This design was run with a modified .lib file in place of the original IHP SG13G2 PDK's. Gate delays, capacitances and power were changed (see the excerpt below), so these are not the results of the original IHP SG13G2. The PDK's .lef, .gds and wire RC files are unchanged.

[src/rtl/vga_fb_arbiter_if.sv]
`default_nettype none
// ============================================================================
// Module      : vga_fb_arbiter_if
// Description : Write-request handshake and framebuffer RAM bus shared by the
//               VGA framebuffer arbiter and its neighbours.
//               slave  - arbiter side (accepts writes, drives the RAM).
//               master - writer/RAM side.
// Revision    : 1.0 - initial release
// ============================================================================
interface vga_fb_arbiter_if #(
    parameter int AW = 15,
    parameter int DW = 8
);
    logic          wr_valid;
    logic          wr_ready;
    logic [AW-1:0] wr_addr;
    logic [DW-1:0] wr_data;
    logic [AW-1:0] mem_addr;
    logic          mem_we;
    logic [DW-1:0] mem_wdata;
    logic [DW-1:0] mem_rdata;

    modport slave (
        input  wr_valid, wr_addr, wr_data, mem_rdata,
        output wr_ready, mem_addr, mem_we, mem_wdata
    );

    modport master (
        output wr_valid, wr_addr, wr_data, mem_rdata,
        input  wr_ready, mem_addr, mem_we, mem_wdata
    );
endinterface
`default_nettype wire

[src/rtl/vga_fb_arbiter.sv]
`default_nettype none
// ============================================================================
// Module      : vga_fb_arbiter
// Description : Shares one single-port FB_W x FB_H framebuffer RAM between
//               VGA scan-out (4x4 pixel blocks on 640x480) and a pixel
//               writer. Display fetches own fixed slots two cycles ahead of
//               each 4-pixel group; writes queue in a 2-entry FIFO and drain
//               in the remaining cycles.
//               Optional macro VGA_ARB_VSYNC_WR_EN: drain only while
//               pos_v >= active height (tear-free updates).
// Revision    : 1.0 - initial release
// ============================================================================
module vga_fb_arbiter #(
    parameter int FB_W = 160,
    parameter int FB_H = 120,
    parameter int AW   = 15,
    parameter int DW   = 8
) (
    input  wire logic          clk_pix,
    input  wire logic          rst,
    input  wire logic [9:0]    pos_h,
    input  wire logic [9:0]    pos_v,
    input  wire logic          inrange,
    vga_fb_arbiter_if.slave    bus,
    output logic      [DW-1:0] rgb
);

    localparam logic [9:0]    c_H_ACTIVE = 10'(FB_W * 4);
    localparam logic [9:0]    c_V_ACTIVE = 10'(FB_H * 4);
    localparam logic [9:0]    c_H_WRAP   = 10'd798;   // last two pixels fetch next line
    localparam logic [9:0]    c_V_LAST   = 10'd524;
    localparam logic [AW-1:0] c_FB_SIZE  = AW'(FB_W * FB_H);

    logic [9:0]    w_fx;
    logic [9:0]    w_fy;
    logic          w_slot;
    logic [AW-1:0] w_slot_addr;
    logic          w_drain_ok;
    logic          w_pop;
    logic          w_push;
    logic          w_head_ok;
    logic          w_wr_idx;

    logic          r_fetch_d;
    logic [DW-1:0] r_pix;
    logic [1:0]    r_count;
    logic [AW-1:0] r_fifo_addr [0:1];
    logic [DW-1:0] r_fifo_data [0:1];

    // Fetch position runs two pixels ahead, wrapping into the next line/frame.
    always_comb begin
        if (pos_h < c_H_WRAP) begin
            w_fx = pos_h + 10'd2;
            w_fy = pos_v;
        end else begin
            w_fx = pos_h - c_H_WRAP;
            w_fy = (pos_v == c_V_LAST) ? 10'd0 : pos_v + 10'd1;
        end
    end

    assign w_slot      = (pos_h[1:0] == 2'd2) && (w_fx < c_H_ACTIVE) && (w_fy < c_V_ACTIVE);
    assign w_slot_addr = AW'(w_fy[9:2]) * AW'(FB_W) + AW'(w_fx[9:2]);

`ifdef VGA_ARB_VSYNC_WR_EN
    assign w_drain_ok = (pos_v >= c_V_ACTIVE);
`else
    assign w_drain_ok = 1'b1;
`endif

    // Head is always entry 0; a push lands behind whatever survives this cycle.
    assign bus.wr_ready = (r_count < 2'd2);
    assign w_push       = bus.wr_valid && bus.wr_ready;
    assign w_pop        = !rst && !w_slot && (r_count != 2'd0) && w_drain_ok;
    assign w_head_ok    = (r_fifo_addr[0] < c_FB_SIZE);
    assign w_wr_idx     = w_pop ? r_count[1] : r_count[0];

    // FIFO occupancy; reset discards any queued writes.
    always_ff @(posedge clk_pix) begin
        if (rst) begin
            r_count <= 2'd0;
        end else begin
            case ({w_push, w_pop})
                2'b10:   r_count <= r_count + 2'd1;
                2'b01:   r_count <= r_count - 2'd1;
                default: r_count <= r_count;
            endcase
        end
    end

    // FIFO storage: shift on pop, then the push write overrides its slot.
    always_ff @(posedge clk_pix) begin
        if (w_pop) begin
            r_fifo_addr[0] <= r_fifo_addr[1];
            r_fifo_data[0] <= r_fifo_data[1];
        end
        if (w_push) begin
            r_fifo_addr[w_wr_idx] <= bus.wr_addr;
            r_fifo_data[w_wr_idx] <= bus.wr_data;
        end
    end

    // RAM port: display slot wins, then a drained write, else idle at address 0.
    always_comb begin
        bus.mem_addr  = '0;
        bus.mem_we    = 1'b0;
        bus.mem_wdata = '0;
        if (w_slot) begin
            bus.mem_addr = w_slot_addr;
        end else if (w_pop && w_head_ok) begin
            bus.mem_addr  = r_fifo_addr[0];
            bus.mem_we    = 1'b1;
            bus.mem_wdata = r_fifo_data[0];
        end
    end

    // Capture the read data one cycle after each display slot.
    always_ff @(posedge clk_pix) begin
        if (rst) begin
            r_fetch_d <= 1'b0;
            r_pix     <= '0;
        end else begin
            r_fetch_d <= w_slot;
            if (r_fetch_d) begin
                r_pix <= bus.mem_rdata;
            end
        end
    end

    assign rgb = inrange ? r_pix : '0;

endmodule
`default_nettype wire

[src/flat_wrapper.sv]
// flat-port wrapper written by rule: the top's interface ports become plain ports
module vga_fb_arbiter_flat 
#(
    parameter int FB_W = 160,
    parameter int FB_H = 120,
    parameter int AW   = 15,
    parameter int DW   = 8
)
  (clk_pix, rst, pos_h, pos_v, inrange, rgb, bus_wr_valid, bus_wr_addr, bus_wr_data, bus_mem_rdata, bus_wr_ready, bus_mem_addr, bus_mem_we, bus_mem_wdata);
  vga_fb_arbiter_if #(.AW(AW), .DW(DW)) bus_i ();
  input  wire logic clk_pix;
  input  wire logic rst;
  input  wire logic [9:0] pos_h;
  input  wire logic [9:0] pos_v;
  input  wire logic inrange;
  output logic      [DW-1:0] rgb;
  input wire logic [$bits(bus_i.wr_valid)-1:0] bus_wr_valid;
  input wire logic [$bits(bus_i.wr_addr)-1:0] bus_wr_addr;
  input wire logic [$bits(bus_i.wr_data)-1:0] bus_wr_data;
  input wire logic [$bits(bus_i.mem_rdata)-1:0] bus_mem_rdata;
  output wire logic [$bits(bus_i.wr_ready)-1:0] bus_wr_ready;
  output wire logic [$bits(bus_i.mem_addr)-1:0] bus_mem_addr;
  output wire logic [$bits(bus_i.mem_we)-1:0] bus_mem_we;
  output wire logic [$bits(bus_i.mem_wdata)-1:0] bus_mem_wdata;
  assign bus_i.wr_valid = bus_wr_valid;
  assign bus_i.wr_addr = bus_wr_addr;
  assign bus_i.wr_data = bus_wr_data;
  assign bus_i.mem_rdata = bus_mem_rdata;
  assign bus_wr_ready = bus_i.wr_ready;
  assign bus_mem_addr = bus_i.mem_addr;
  assign bus_mem_we = bus_i.mem_we;
  assign bus_mem_wdata = bus_i.mem_wdata;
  vga_fb_arbiter #(.FB_W(FB_W), .FB_H(FB_H), .AW(AW), .DW(DW)) u_core (.clk_pix(clk_pix), .rst(rst), .pos_h(pos_h), .pos_v(pos_v), .inrange(inrange), .bus(bus_i), .rgb(rgb));
endmodule
[config.mk]
export PLATFORM = ihp-sg13g2
export DESIGN_NAME = vga_fb_arbiter_flat
export DESIGN_NICKNAME = d
export VERILOG_FILES = /design/src/rtl/vga_fb_arbiter_if.sv /design/src/rtl/vga_fb_arbiter.sv /design/src/flat_wrapper.sv
export SDC_FILE = /design/constraint.sdc
export NUM_CORES = 1
export LEC_CHECK = 0
export ABC_AREA = 0
export BUFFER_PORTS_ARGS = -buffer_cell sg13g2_buf_1
export CAP_MARGIN = 10
export CELL_PAD_IN_SITES_DETAIL_PLACEMENT = 0
export CELL_PAD_IN_SITES_GLOBAL_PLACEMENT = 1
export CORE_MARGIN = 25
export CORE_UTILIZATION = 48
export CTS_CLUSTER_DIAMETER = 200
export DETAILED_ROUTE_END_ITERATION = 16
export LIB_FILES = /design/modified/sg13g2_stdcell_typ_1p20V_25C.lib
export PLACE_DENSITY = 0.95
export SLEW_MARGIN = 20
export SYNTH_ARGS = -nofsm -noshare
export SYNTH_HDL_FRONTEND = slang
export SYNTH_SLANG_ARGS = --single-unit
[constraint.sdc]
create_clock -name clk_pix -period 3.87 [get_ports clk_pix]
set_input_delay 0.1935 -clock clk_pix [delete_from_list [all_inputs] [get_ports clk_pix]]
set_output_delay 0.1935 -clock clk_pix [all_outputs]
set_load 0.05 [all_outputs]
[ihp-sg13g2_excerpts/config.mk]
# Excerpt of ihp-sg13g2/config.mk
# The design's config.mk overrides what is set with ?=.
export DONT_USE_CELLS += \
sg13g2_lgcp_1 \
sg13g2_sighold \
sg13g2_slgcp_1 \
sg13g2_dfrbp_2
export IO_PLACER_V ?= Metal2
export IO_PLACER_H ?= Metal3
export CORE_MARGIN ?= 17.5
export PLACE_DENSITY ?= 0.65
export MIN_ROUTING_LAYER    ?= Metal2
export MAX_ROUTING_LAYER    ?= Metal5
[ihp-sg13g2_excerpts/tech.lef]
# Excerpt of ihp-sg13g2/lef/sg13g2_tech.lef
LAYER Metal2
  TYPE ROUTING ;
  DIRECTION VERTICAL ;
  PITCH 0.48 ;
  WIDTH 0.20 ;
END Metal2
LAYER Metal3
  TYPE ROUTING ;
  DIRECTION HORIZONTAL ;
  PITCH 0.42 ;
  WIDTH 0.20 ;
END Metal3
LAYER Metal4
  TYPE ROUTING ;
  DIRECTION VERTICAL ;
  PITCH 0.48 ;
  WIDTH 0.20 ;
END Metal4
LAYER Metal5
  TYPE ROUTING ;
  DIRECTION HORIZONTAL ;
  PITCH 0.42 ;
  WIDTH 0.20 ;
END Metal5
# Excerpt of ihp-sg13g2/lef/sg13g2_stdcell.lef
SITE CoreSite
  CLASS CORE ;
  SIZE 0.48 BY 3.78 ;
END CoreSite
[ihp-sg13g2_excerpts/setRC.tcl]
# Excerpt of ihp-sg13g2/setRC.tcl
# kohm/um and pF/um, for estimates until the routed wires are extracted.
set_layer_rc -layer Metal2 -resistance 2.53519E-03 -capacitance 1.69121E-04
set_layer_rc -layer Metal3 -resistance 1.54329E-03 -capacitance 1.82832E-04
set_layer_rc -layer Metal4 -resistance 6.31424E-04 -capacitance 1.66454E-04
set_layer_rc -layer Metal5 -resistance 6.84051E-04 -capacitance 8.57431E-05
set_wire_rc -signal -resistance 2.07259E-03 -capacitance 1.73072E-04
set_wire_rc -clock -resistance 2.48603E-03 -capacitance 1.44812E-04
[ihp-sg13g2_excerpts/modified/cells.lib]
/* Modified .lib (not the original IHP SG13G2 values) */
/* Excerpt of the modified library that the flow read. It holds, for a selection of cell families,
   the type with the most instances after synthesis (run 1). Some cells of the worst setup path
   after layout (run 1) are included. Delay tables are given for some arcs of that path, cut to the
   rows and columns near its slews and loads. Of an arc's conditions, only those that set its delay
   on the path are kept. The other tables are samples, cut to their first index points. Everything
   else is left out. */
/* /design/modified/sg13g2_stdcell_typ_1p20V_25C.lib (modified) */
library (sg13g2_stdcell_typ_1p20V_25C) {
  delay_model : table_lookup;
  capacitive_load_unit (1,pf);
  leakage_power_unit : "1pW";
  time_unit : "1ns";
  voltage_unit : "1V";
  nom_voltage : 1.2;
  power_lut_template (POWER_7x7ds1) {
    variable_1 : input_transition_time;
    variable_2 : total_output_net_capacitance;
  }
  lu_table_template (TIMING_DELAY_7x7ds1) {
    variable_1 : input_net_transition;
    variable_2 : total_output_net_capacitance;
  }
  power_lut_template (passive_POWER_7x1ds1) {
    variable_1 : input_transition_time;
  }
  cell (sg13g2_a21oi_1) {
    area : 9.072;
    cell_leakage_power : 170.571;
    pin (Y) {
      direction : "output";
      function : "!((A1*A2)+B1)";
      max_capacitance : 0.3;
      timing () {
        related_pin : "A2";
        timing_sense : negative_unate;
        timing_type : combinational;
        cell_fall (TIMING_DELAY_7x7ds1) {
          index_1 ("0.0186, 0.0966, 0.174");
          index_2 ("0.039, 0.0648, 0.108");
          values ( \
            "0.224501, 0.341632, 0.537599", \
            "0.266538, 0.383806, 0.579761", \
            "0.305319, 0.423915, 0.620078" \
          );
        }
      }
      internal_power () {
        related_pin : "B1";
        rise_power (POWER_7x7ds1) {
          index_1 ("0.0186, 0.0966, 0.174");
          index_2 ("0.001, 0.0234");
          values ( \
            "0.0019843, 0.00238021", \
            "0.00193171, 0.00216001", \
            "0.00206797, 0.00209228" \
          );
        }
      }
    }
    pin (A1) {
      direction : "input";
      capacitance : 0.00310434;
    }
    pin (A2) {
      direction : "input";
      capacitance : 0.00314097;
    }
    pin (B1) {
      direction : "input";
      capacitance : 0.00296464;
    }
  }
  cell (sg13g2_and2_1) {
    area : 9.072;
    cell_leakage_power : 308.246;
    pin (X) {
      direction : "output";
      function : "(A*B)";
      max_capacitance : 0.3;
      timing () {
        related_pin : "A";
        timing_sense : positive_unate;
        timing_type : combinational;
        cell_rise (TIMING_DELAY_7x7ds1) {
          index_1 ("0.0966, 0.174");
          index_2 ("0.001, 0.0234");
          values ( \
            "0.176292, 0.301159", \
            "0.214104, 0.340449" \
          );
        }
      }
    }
    pin (A) {
      direction : "input";
      capacitance : 0.00300022;
    }
    pin (B) {
      direction : "input";
      capacitance : 0.00299262;
    }
  }
  cell (sg13g2_buf_1) {
    area : 7.2576;
    cell_leakage_power : 167.682;
    pin (X) {
      direction : "output";
      function : "A";
      max_capacitance : 0.3;
      timing () {
        related_pin : "A";
        timing_sense : positive_unate;
        timing_type : combinational;
        cell_rise (TIMING_DELAY_7x7ds1) {
          index_1 ("0.0186, 0.0966, 0.174, 0.3294, 0.6408");
          index_2 ("0.0234, 0.039, 0.0648");
          values ( \
            "0.139531, 0.192258, 0.279291", \
            "0.180566, 0.233379, 0.320275", \
            "0.206643, 0.259355, 0.346398", \
            "0.245272, 0.297885, 0.384534", \
            "0.3013, 0.353462, 0.440001" \
          );
        }
      }
    }
    pin (A) {
      direction : "input";
      capacitance : 0.00196915;
    }
  }
  cell (sg13g2_dfrbpq_1) {
    area : 48.9888;
    cell_leakage_power : 775.984;
    pin (Q) {
      direction : "output";
      function : "IQ";
      max_capacitance : 0.3;
      timing () {
        related_pin : "CLK";
        timing_sense : non_unate;
        timing_type : rising_edge;
        cell_rise (TIMING_DELAY_7x7ds1) {
          index_1 ("0.0186, 0.0966");
          index_2 ("0.001, 0.0234, 0.039");
          values ( \
            "0.218837, 0.310178, 0.370821", \
            "0.271436, 0.363583, 0.424388" \
          );
        }
      }
    }
    pin (CLK) {
      direction : "input";
      capacitance : 0.00246502;
      internal_power () {
        rise_power (passive_POWER_7x1ds1) {
          index_1 ("0.0186, 0.0966");
          values ( \
            "0.0114887, 0.0110869" \
          );
        }
      }
    }
    pin (D) {
      direction : "input";
      capacitance : 0.00126346;
    }
    pin (RESET_B) {
      direction : "input";
      capacitance : 0.00452713;
    }
    ff (IQ,IQN) {
      clear : "RESET_B'";
      clocked_on : "CLK";
      next_state : "D";
    }
  }
  cell (sg13g2_inv_1) {
    area : 5.4432;
    cell_leakage_power : 110.886;
    pin (Y) {
      direction : "output";
      function : "!(A)";
      max_capacitance : 0.3;
      timing () {
        related_pin : "A";
        timing_sense : negative_unate;
        timing_type : combinational;
        cell_rise (TIMING_DELAY_7x7ds1) {
          index_1 ("0.0186, 0.0966");
          index_2 ("0.001, 0.0234, 0.039");
          values ( \
            "0.0201534, 0.083199, 0.125574", \
            "0.0390367, 0.124831, 0.168895" \
          );
        }
      }
    }
    pin (A) {
      direction : "input";
      capacitance : 0.00309685;
    }
  }
  cell (sg13g2_mux2_1) {
    area : 18.144;
    cell_leakage_power : 327.631;
    pin (X) {
      direction : "output";
      function : "(!S*A0)+(S*A1)";
      max_capacitance : 0.3;
      timing () {
        related_pin : "A0";
        timing_sense : positive_unate;
        timing_type : combinational;
        cell_rise (TIMING_DELAY_7x7ds1) {
          index_1 ("0.0186, 0.0966, 0.174");
          index_2 ("0.001, 0.0234, 0.039");
          values ( \
            "0.074652, 0.141382, 0.183326", \
            "0.108209, 0.175254, 0.217289", \
            "0.131045, 0.198933, 0.241104" \
          );
        }
      }
      internal_power () {
        related_pin : "S";
        rise_power (POWER_7x7ds1) {
          index_1 ("0.0186, 0.0966");
          index_2 ("0.001, 0.0234");
          values ( \
            "0.00789679, 0.00822791", \
            "0.00781732, 0.00813166" \
          );
        }
      }
    }
    pin (A0) {
      direction : "input";
      capacitance : 0.00333666;
    }
    pin (A1) {
      direction : "input";
      capacitance : 0.00346153;
    }
    pin (S) {
      direction : "input";
      capacitance : 0.00606037;
    }
  }
  cell (sg13g2_nand2_1) {
    area : 7.2576;
    cell_leakage_power : 178.74;
    pin (Y) {
      direction : "output";
      function : "!(A*B)";
      max_capacitance : 0.3;
    }
    pin (A) {
      direction : "input";
      capacitance : 0.00378057;
    }
    pin (B) {
      direction : "input";
      capacitance : 0.00390134;
    }
  }
  cell (sg13g2_nand3_1) {
    area : 9.072;
    pin (Y) {
      direction : "output";
      function : "!(A*B*C)";
      max_capacitance : 0.3;
      timing () {
        related_pin : "C";
        timing_sense : negative_unate;
        timing_type : combinational;
        cell_fall (TIMING_DELAY_7x7ds1) {
          index_1 ("0.0966, 0.174, 0.3294");
          index_2 ("0.0234, 0.039");
          values ( \
            "0.272991, 0.386973", \
            "0.305223, 0.420707", \
            "0.360423, 0.48256" \
          );
        }
      }
    }
    pin (A) {
      direction : "input";
      capacitance : 0.0037725;
    }
    pin (B) {
      direction : "input";
      capacitance : 0.00394243;
    }
    pin (C) {
      direction : "input";
      capacitance : 0.00390271;
    }
  }
  cell (sg13g2_nor2_1) {
    area : 7.2576;
    cell_leakage_power : 92.0451;
    pin (Y) {
      direction : "output";
      function : "!(A+B)";
      max_capacitance : 0.3;
    }
    pin (A) {
      direction : "input";
      capacitance : 0.00288865;
    }
    pin (B) {
      direction : "input";
      capacitance : 0.00277311;
    }
  }
  cell (sg13g2_nor3_1) {
    area : 9.072;
    pin (Y) {
      direction : "output";
      function : "!(A+B+C)";
      max_capacitance : 0.3;
      timing () {
        related_pin : "B";
        timing_sense : negative_unate;
        timing_type : combinational;
        cell_rise (TIMING_DELAY_7x7ds1) {
          index_1 ("0.174, 0.3294, 0.6408");
          index_2 ("0.001, 0.0234");
          values ( \
            "0.107926, 0.312128", \
            "0.128103, 0.360217", \
            "0.154845, 0.441466" \
          );
        }
      }
    }
    pin (A) {
      direction : "input";
      capacitance : 0.00286043;
    }
    pin (B) {
      direction : "input";
      capacitance : 0.00287115;
    }
    pin (C) {
      direction : "input";
      capacitance : 0.00275382;
    }
  }
  cell (sg13g2_nor4_2) {
    area : 21.7728;
    pin (Y) {
      direction : "output";
      function : "!(A+B+C+D)";
      max_capacitance : 0.6;
      timing () {
        related_pin : "C";
        timing_sense : negative_unate;
        timing_type : combinational;
        cell_rise (TIMING_DELAY_7x7ds1) {
          index_1 ("0.3294, 0.6408, 1.263");
          index_2 ("0.001, 0.0468");
          values ( \
            "0.147751, 0.447486", \
            "0.176773, 0.533005", \
            "0.221225, 0.665869" \
          );
        }
      }
    }
    pin (A) {
      direction : "input";
      capacitance : 0.00547094;
    }
    pin (B) {
      direction : "input";
      capacitance : 0.0054313;
    }
    pin (C) {
      direction : "input";
      capacitance : 0.00538846;
    }
    pin (D) {
      direction : "input";
      capacitance : 0.00525727;
    }
  }
  cell (sg13g2_o21ai_1) {
    area : 9.072;
    cell_leakage_power : 286.206;
    pin (Y) {
      direction : "output";
      function : "!((A1+A2)*B1)";
      max_capacitance : 0.3;
      timing () {
        related_pin : "B1";
        timing_sense : negative_unate;
        timing_type : combinational;
        when : "(!A1 * A2)";
        cell_rise (TIMING_DELAY_7x7ds1) {
          index_1 ("0.0186, 0.0966");
          index_2 ("0.001, 0.0234");
          values ( \
            "0.0322399, 0.127751", \
            "0.0614902, 0.181125" \
          );
        }
      }
    }
    pin (A1) {
      direction : "input";
      capacitance : 0.00414701;
    }
    pin (A2) {
      direction : "input";
      capacitance : 0.00410894;
    }
    pin (B1) {
      direction : "input";
      capacitance : 0.00394784;
    }
  }
  cell (sg13g2_or2_1) {
    area : 9.072;
    cell_leakage_power : 119.491;
    pin (X) {
      direction : "output";
      function : "(A+B)";
      max_capacitance : 0.3;
      timing () {
        related_pin : "A";
        timing_sense : positive_unate;
        timing_type : combinational;
        cell_rise (TIMING_DELAY_7x7ds1) {
          index_1 ("0.0186, 0.0966");
          index_2 ("0.001, 0.0234, 0.039");
          values ( \
            "0.0682037, 0.148033, 0.200587", \
            "0.113172, 0.193634, 0.246252" \
          );
        }
      }
    }
    pin (A) {
      direction : "input";
      capacitance : 0.00301187;
    }
    pin (B) {
      direction : "input";
      capacitance : 0.00280249;
    }
  }
  cell (sg13g2_tiehi) {
    area : 7.2576;
    cell_leakage_power : 88.8411;
    pin (L_HI) {
      direction : "output";
      function : "1";
    }
  }
  cell (sg13g2_xnor2_1) {
    area : 14.5152;
    cell_leakage_power : 290.203;
    pin (Y) {
      direction : "output";
      function : "!(A^B)";
      max_capacitance : 0.3;
      timing () {
        related_pin : "A";
        timing_sense : non_unate;
        timing_type : combinational;
        cell_rise (TIMING_DELAY_7x7ds1) {
          index_1 ("0.0186, 0.0966, 0.174");
          index_2 ("0.001, 0.0234");
          values ( \
            "0.084314, 0.288943", \
            "0.127004, 0.338804", \
            "0.153523, 0.381869" \
          );
        }
      }
    }
    pin (A) {
      direction : "input";
      capacitance : 0.00747698;
    }
    pin (B) {
      direction : "input";
      capacitance : 0.00676745;
    }
  }
}
Results with the modified .lib:
# Cells and area after synthesis (run 1), for the excerpt's cell types
[synth_cell_usage]
columns = ["cell", "count", "area_um2"]
rows = [
  ["dfrbpq_1", 57, 2792.4],
  ["nand2_1", 53, 384.7],
  ["mux2_1", 50, 907.2],
  ["a21oi_1", 47, 426.4],
  ["o21ai_1", 47, 426.4],
  ["and2_1", 28, 254.0],
  ["nor2_1", 24, 174.2],
  ["buf_1", 21, 152.4],
  ["xnor2_1", 17, 246.8],
  ["nand3_1", 16, 145.2],
  ["inv_1", 16, 87.1],
  ["nor3_1", 15, 136.1],
  ["or2_1", 5, 45.4],
  ["nor4_2", 1, 21.8],
  ["tiehi", 1, 7.3],
  ["types not in the excerpt (19)", 126, 1456.5],
  ["all cells", 524, 7663.6],
]

# Cell delays on the worst setup path of the routed design (run 1)
# With extracted wires. A load is pins plus wire; the timer also models wire resistance, so a delay can differ from the table's value at that load.
[layout_path_start]
path_type = "input to output"
port_arrival_ns = 0.1935
[layout_path_arcs]
columns = ["cell", "arc", "edges", "input_wire_delay_ns", "in_slew_ns", "load_cap_pF", "arc_delay_ns", "t_out_ns"]
rows = [
  ["buf_1", "A to X", "rise to rise", 0.0000, 0.0001, 0.0299, 0.1514, 0.3450],
  ["nand3_1", "C to Y", "rise to fall", 0.0003, 0.1541, 0.0377, 0.4020, 0.7473],
  ["nor4_2", "C to Y", "fall to rise", 0.0006, 0.3972, 0.0349, 0.3849, 1.1328],
  ["a21oi_2", "A2 to Y", "rise to fall", 0.0004, 0.3561, 0.0186, 0.1924, 1.3256],
  ["o21ai_1", "A2 to Y", "fall to rise", 0.0003, 0.1213, 0.0087, 0.1872, 1.5130],
  ["a21oi_1", "A2 to Y", "rise to fall", 0.0001, 0.1573, 0.0393, 0.2978, 1.8110],
  ["nor3_1", "B to Y", "fall to rise", 0.0010, 0.2694, 0.0098, 0.2068, 2.0187],
  ["and2_1", "A to X", "rise to rise", 0.0001, 0.1705, 0.0230, 0.3364, 2.3551],
  ["buf_1", "A to X", "rise to rise", 0.0004, 0.1853, 0.0400, 0.2648, 2.6203],
  ["nand2_1", "B to Y", "rise to fall", 0.0013, 0.2041, 0.0082, 0.1451, 2.7668],
  ["o21ai_1", "B1 to Y", "fall to rise", 0.0001, 0.0945, 0.0060, 0.0870, 2.8539],
  ["buf_1", "A to X", "rise to rise", 0.0001, 0.1324, 0.0542, 0.2963, 3.1502],
]
[layout_path_end]
t_arrival_ns = 3.1510
required_time_ns = 3.6765
path_slack_ns = 0.5255

Results with the modified .lib:
==> results_dict.tcl, run 1 <==
set metrics [dict create \
    holdCritStartpoint "bus_mem_rdata[3]" \
    cts_resized 0 \
    start_kind "input port" \
    setup_violations 0 \
    worstPathCellList "buf_1 -> nand3_1 -> nor4_2 -> a21oi_2 -> o21ai_1 -> a21oi_1 -> nor3_1 -> and2_1 -> buf_1 -> nand2_1 -> o21ai_1 -> buf_1" \
    worstMarginPinSlew_ns 0.518 \
    crit_buf_inv 3 \
    end_kind "output pin" \
    hold_violations 0 \
    diodes 0 \
    wire_per_inst_um 24.9 \
    fin_area_um2 9000 \
    worst_slack_ns 0.526 \
    tap_cells 0 \
    ys_seq_elements 57 \
    critPathKind "in -> out" \
    internal-power_mw 1.45 \
    grt-ovfl-total 0 \
    hpwl_mm 13.9 \
    clk_pin_slew_ns 0.04 \
    row_count 33 \
    die_area_um2 31100 \
    grtUsageTotal_pct 7.40 \
    swShare_pct 19.8 \
    postSynthCellCount 524 \
    grt_pass1_vias 4123 \
    crit_arrival_ns 3.15 \
    crit_required_ns 3.68 \
    portBuffers 87 \
    netlist_area_um2 7660 \
    drcViolationCount 0 \
    power_frac_seq_pct 54.2 \
    ant_nets 0 \
    r2r-start "u_core.r_count[0]" \
    clkLatencyLatePin_ns 0.38 \
    num_vias 4134 \
    fin_crit_sh_pct 86.4 \
    coreArea_um2 15700 \
    drt-total-wl_mm 17.0 \
    power_frac_comb_pct 15.0 \
    mostFrequentLayoutCells "buf_1 (126), dfrbpq_1 (57), tiehi (57), nand2_1 (53), mux2_1 (50)" \
    maxCapViolations 0 \
    clock-sinks 57 \
    clkPwrFrac_pct 30.8 \
    drv_fanout 1 \
    yosys_warnings 1 \
    tns_ns 0 \
    hold_end "u_core.r_pix[3]" \
    synthFlopType "dfrbpq_1" \
    ys_types 34 \
    ys_seq_area_share_pct 36.4 \
    cts_tree "done" \
    ctsHtreeMaxLevel 4 \
    drive_above_1_share_pct 4.39 \
    cp_slowest_stage_delay_ns 0.40 \
    clockBufferDepth 2 \
    cts_made_buffers 17 \
    hold_ws_ns 0.0338 \
    path_delay_family "simple AND/OR/NAND/NOR gates" \
    nets 733 \
    cts_setup_buffers 0 \
    finalCriticalPeriod_ns 3.34 \
    relSlewSlack_pct 79.3 \
    min-delay-path-class "in -> reg" \
    r2r_slack_ns 2.16 \
    grt_start_max_net_pins 17 \
    status "finished, violations left" \
    crit_path_frequent_cell "buf_1" \
    p_total_mw 1.81 \
    drt_iter0_drc 292 \
    place.gp.congestion 0.499 \
    p_leak_nw 714 \
    place_ws_ns 0.526 \
    slowest_stage "nand3_1" \
    antenna_found_initial 0 \
    syn_avg_cell_area_um2 14.6 \
    skew_ns 0.00268 \
    r2r_cells 6 \
    finalMaxSlewViolations 0 \
    path_depth 12 \
    place_area_um2 8530 \
    crit_fanout 8 \
    initial_core_util_pct 48.9 \
    viasPerCell 6.05 \
    synthToLayoutAreaGrowth_pct 17.4 \
    layout_commonest_cell "buf_1" \
    worst_r2r_endpoint "u_core.r_fifo_data[0][0]" \
    root_buffer "buf_4" \
    peakVddDrop_uv 2620 \
    grt_pass1_wl_mm 26.7 \
    rsz0062_at_grt "false" \
    drtPass1Iterations 5 \
    die_height_um 176 \
    hold_depth 3 \
    violations "max-fanout violations" \
    powerDensity_nw_per_um2 201 \
    ios 88 \
    p_switching_uw 359 \
    die_w_um 176 \
    fmax_mhz 299 \
]
## worst max-delay path by stage
stage | end | start
3_5_place_dp | bus_mem_addr[5] | pos_v[2]
3_3_place_gp | bus_mem_addr[9] | pos_h[3]
2_1_floorplan | bus_mem_addr[10] | pos_h[1]
4_1_cts | bus_mem_addr[5] | pos_v[2]
6_report | bus_mem_addr[6] | pos_v[2]
5_1_grt | bus_mem_addr[5] | pos_v[2]
## kinds of logic (layout without fill, tap and decap cells)
group / Yosys count / count (layout) / share of synthesized area, %
simple gates: 202 / 202 / 23.5
compound gates: 129 / 129 / 17.0
buf+inv: 64 / 167 / 7.08
flops: 57 / 57 / 36.4
mux: 50 / 50 / 11.8
xor+xnor: 21 / 21 / 3.98
other cells: 1 / 57 / 0.0947
## routing by layer
| layer | global-route usage, % | wire length [um] | up-vias |
|---|---|---|---|
| Metal1 | - | - | 2141 |
| Metal2 | 20.2 | 9470 | 1858 |
| Metal3 | 10.5 | 6870 | 133 |
| Metal4 | 0 | 658 | 2 |
| Metal5 | 0 | 3 | - |
## cell usage after synthesis (all sizes together) (2+ instances only)
master,number,share of area [%]
xnor2,17,3.2
a22oi,11,1.6
and2,28,3.3
buf,48,5.9
nor4,12,1.8
and3,2,0.33
xor2,4,0.76
o21ai,47,5.6
nor2b,13,1.5
nor3,16,2.0
nand2b,12,1.4
dfrbpq,57,36
nor2,24,2.3
a21oi,50,6.1
inv,16,1.1
and4,4,0.76
or3,2,0.33
a221oi,12,2.3
nand4,12,1.7
or2,5,0.59
a21o,9,1.5
nand2,53,5.0
mux2,50,12
nand3,16,1.9
nand3b,2,0.33
## through the flow
step	util, %	std cells
after floorplan	-	580
after global placement	54.4	658
after detailed placement	54.4	658
after CTS	57.3	682
after global routing	57.4	683
final	57.4	683
## worst reg2reg max path, delay by kind of cell (launching register included)
| kind | cells | stage delay, ns |
|---|---|---|
| flops | 1 | 0.33 |
| simple gates | 2 | 0.48 |
| buf+inv | 2 | 0.48 |
| compound gates | 2 | 0.21 |
## registers in the layout (all words and copies together) (netlist names)
signal,flops
u_core.r_count,2
u_core.r_fetch_d,1
u_core.r_fifo_addr,30
u_core.r_fifo_data,16
u_core.r_pix,8
## power by group through the flow
stage | Clock [mW] | Sequential [mW] | Combinational, mW
finish | 0.558 | 0.982 | 0.271
global route | 0.594 | 0.990 | 0.299
CTS | 0.567 | 0.983 | 0.269
detailed placement | 0 | 0.992 | 0.266
global placement | 0 | 0.987 | 0.260
floorplan | 0 | 0.976 | 0.211
## timing repair
item	CTS	global route
setup endpoints to repair	0	0
hold endpoints to repair	0	1
hold buffers	0	1
## layout make-up
type	instances	area [um2]
tie	57	414
clock buffer	24	455
sequential	57	2790
multi-input combinational	402	4320
timing repair buffer	127	931
fill	865	6690
inverter	16	87.1
No activity file was read; power rests on OpenSTA's default activity.
==> run 2: changes to the inputs <==
CORE_UTILIZATION = 40   (was 48)
PLACE_DENSITY = default   (was 0.95)
PLACE_DENSITY_LB_ADDON = 0.1   (was default)
clock period = 2.8 ns   (was 3.87 ns; I/O delays follow)
Results with the modified .lib:
==> run 2 against run 1 <==
- the run still ends with max-fanout violations unresolved
- wire length increased by 8.7%
- count of clock-buffer cells in the layout did not move
- first-iteration DRC count fell by 4.1%
- total power rose by 42%
- die area up 14%
- clock skew about the same
==> results_dict.tcl, run 2 (synthesis gave the netlist of run 1 again) <==
set metrics [dict create \
    row_count 36 \
    fin_crit_sh_pct 94.8 \
    hold_ws_ns 0.0235 \
    worstMarginPinSlew_ns 0.338 \
    place_ws_ns -0.0163 \
    drcViolationCount 0 \
    relSlewSlack_pct 86.5 \
    crit_arrival_ns 2.51 \
    cts_made_buffers 17 \
    skew_ns 0.00241 \
    mostFrequentLayoutCells "buf_1 (150), dfrbpq_1 (57), tiehi (57), nand2_1 (51), mux2_1 (50)" \
    finalMaxSlewViolations 0 \
    largest_register "u_core.r_fifo_addr" \
    cp-startpoint "pos_h[1]" \
    clock-sinks 57 \
    powerDensity_nw_per_um2 253 \
    status "finished, violations left" \
    initial_core_util_pct 40.9 \
    drv_fanout 1 \
    setup_violations 0 \
    cts_tree "done" \
    clk_pin_slew_ns 0.04 \
    drtPass1Iterations 4 \
    grt_start_max_net_pins 17 \
    tap_cells 0 \
    nets 827 \
    die_w_um 188 \
    place.gp.congestion 0.500 \
    wl_metal3_mm 7.56 \
    clockBufferDepth 2 \
    grt-ovfl-total 0 \
    crit_fanout 5 \
    grt_pass1_vias 4551 \
    clkLatencyLatePin_ns 0.38 \
    instances_no_fill 777 \
    largestRegisters "u_core.r_fifo_addr: 30 flops, u_core.r_fifo_data: 16 flops, u_core.r_pix: 8 flops" \
    diodes 0 \
    clkPwrFrac_pct 30.0 \
    grt_pass1_wl_mm 29.2 \
    power_frac_comb_pct 17.2 \
    antenna_found_initial 0 \
    grtUsageTotal_pct 6.96 \
    crit_required_ns 2.66 \
    ctsHtreeMaxLevel 4 \
    min-delay-path-class "in -> reg" \
    wl_metal2_mm 10.4 \
    fin_area_um2 10100 \
    synthToLayoutAreaGrowth_pct 32.3 \
    end_kind "output pin" \
    start_kind "input port" \
    hpwl_mm 14.8 \
    maxCapViolations 0 \
    largest_reg_flops 30 \
    num_vias 4373 \
    power_frac_seq_pct 52.8 \
    coreArea_um2 18700 \
    r2r-start "u_core.r_count[0]" \
    hold_violations 0 \
    die_height_um 188 \
    rsz0062_at_grt "true" \
    layout_commonest_cell "buf_1" \
    holdCritStartpoint "rst" \
    ant_nets 0 \
    drt-total-wl_mm 18.5 \
    p_switching_uw 504 \
    worst_slack_ns 0.147 \
    peakVddDrop_uv 2780 \
    swShare_pct 19.6 \
    violations "max-fanout violations" \
    die_area_um2 35500 \
    place_area_um2 8930 \
    wl_metal4_um 469 \
    portBuffers 87 \
    fmax_mhz 377 \
    wire_per_inst_um 23.8 \
    drive_above_1_share_pct 10.4 \
    viasPerCell 5.63 \
    root_buffer "buf_4" \
    ios 88 \
    drt_iter0_drc 280 \
    finalCriticalPeriod_ns 2.65 \
    p_leak_nw 902 \
    dp_cells 710 \
    internal-power_mw 2.06 \
    critPathKind "in -> out" \
]
## run 2: changes by cell type in the layout (fill, tap and decap cells not counted), sizes merged
cell and change:
dlygate4sd3 +30, buf +64
## run 2: final timing paths
check                                                  to  cells after the start  slack, ns
worst min register to register  u_core.r_fifo_addr[1][14]                      1       0.41
worst max register to register   u_core.r_fifo_data[0][2]                      7       1.07
worst min-delay path                    u_core.r_count[0]                      2       0.02
worst max-delay path                     bus_mem_addr[10]                     12       0.15
## run 2: critical path, stage by stage
cell     delay, ns
buf_1         0.10
and4_2        0.40
o21ai_1       0.10
buf_2         0.14
o21ai_1       0.18
and4_1        0.35
a21o_1        0.13
xor2_1        0.21
buf_2         0.16
xnor2_1       0.15
o21ai_1       0.21
buf_4         0.23
## run 2: metal layers
layer / global-route usage [%] / part of all wire (%) / vias to the layer above
Metal5: 0 / 0 / -
Metal4: 0.0494 / 2.5 / 0
Metal3: 10.4 / 41 / 88
Metal2: 18.3 / 57 / 1953
Metal1: - / - / 2332
## run 2: per-stage QoR
stage,setup TNS [ns],power (mW),util [%]
floorplan,0,1.64,-
global placement,0,1.75,47.6
detailed placement,-0.0286,1.76,47.6
CTS,0,2.57,52.8
global route,-0.0129,2.68,54.1
finish,0,2.57,54.1
## run 2: layout make-up
type,instances,area (um2)
fillers,1125,8610
multi-input cells,402,4380
flip-flops and latches,57,2790
repair buffers,221,2010
clock buffers,24,455
tie cells,57,414
inverters,16,87.1
## run 2: repair_timing
action,4_1_cts,5_1_grt
endpoints found under the setup margin,2,16
setup buffers,0,12
resized for setup,2,42
hold buffers,31,0
pin swaps,0,26
endpoints found under the hold margin,54,0
## run 2: power by group through the flow
stage | Clock [mW] | Combinational (mW) | Sequential [mW]
6_report | 0.771 | 0.441 | 1.36
3_5_place_dp | 0 | 0.390 | 1.37
2_1_floorplan | 0 | 0.291 | 1.35
3_3_place_gp | 0 | 0.386 | 1.36
4_1_cts | 0.792 | 0.425 | 1.36
5_1_grt | 0.830 | 0.488 | 1.37
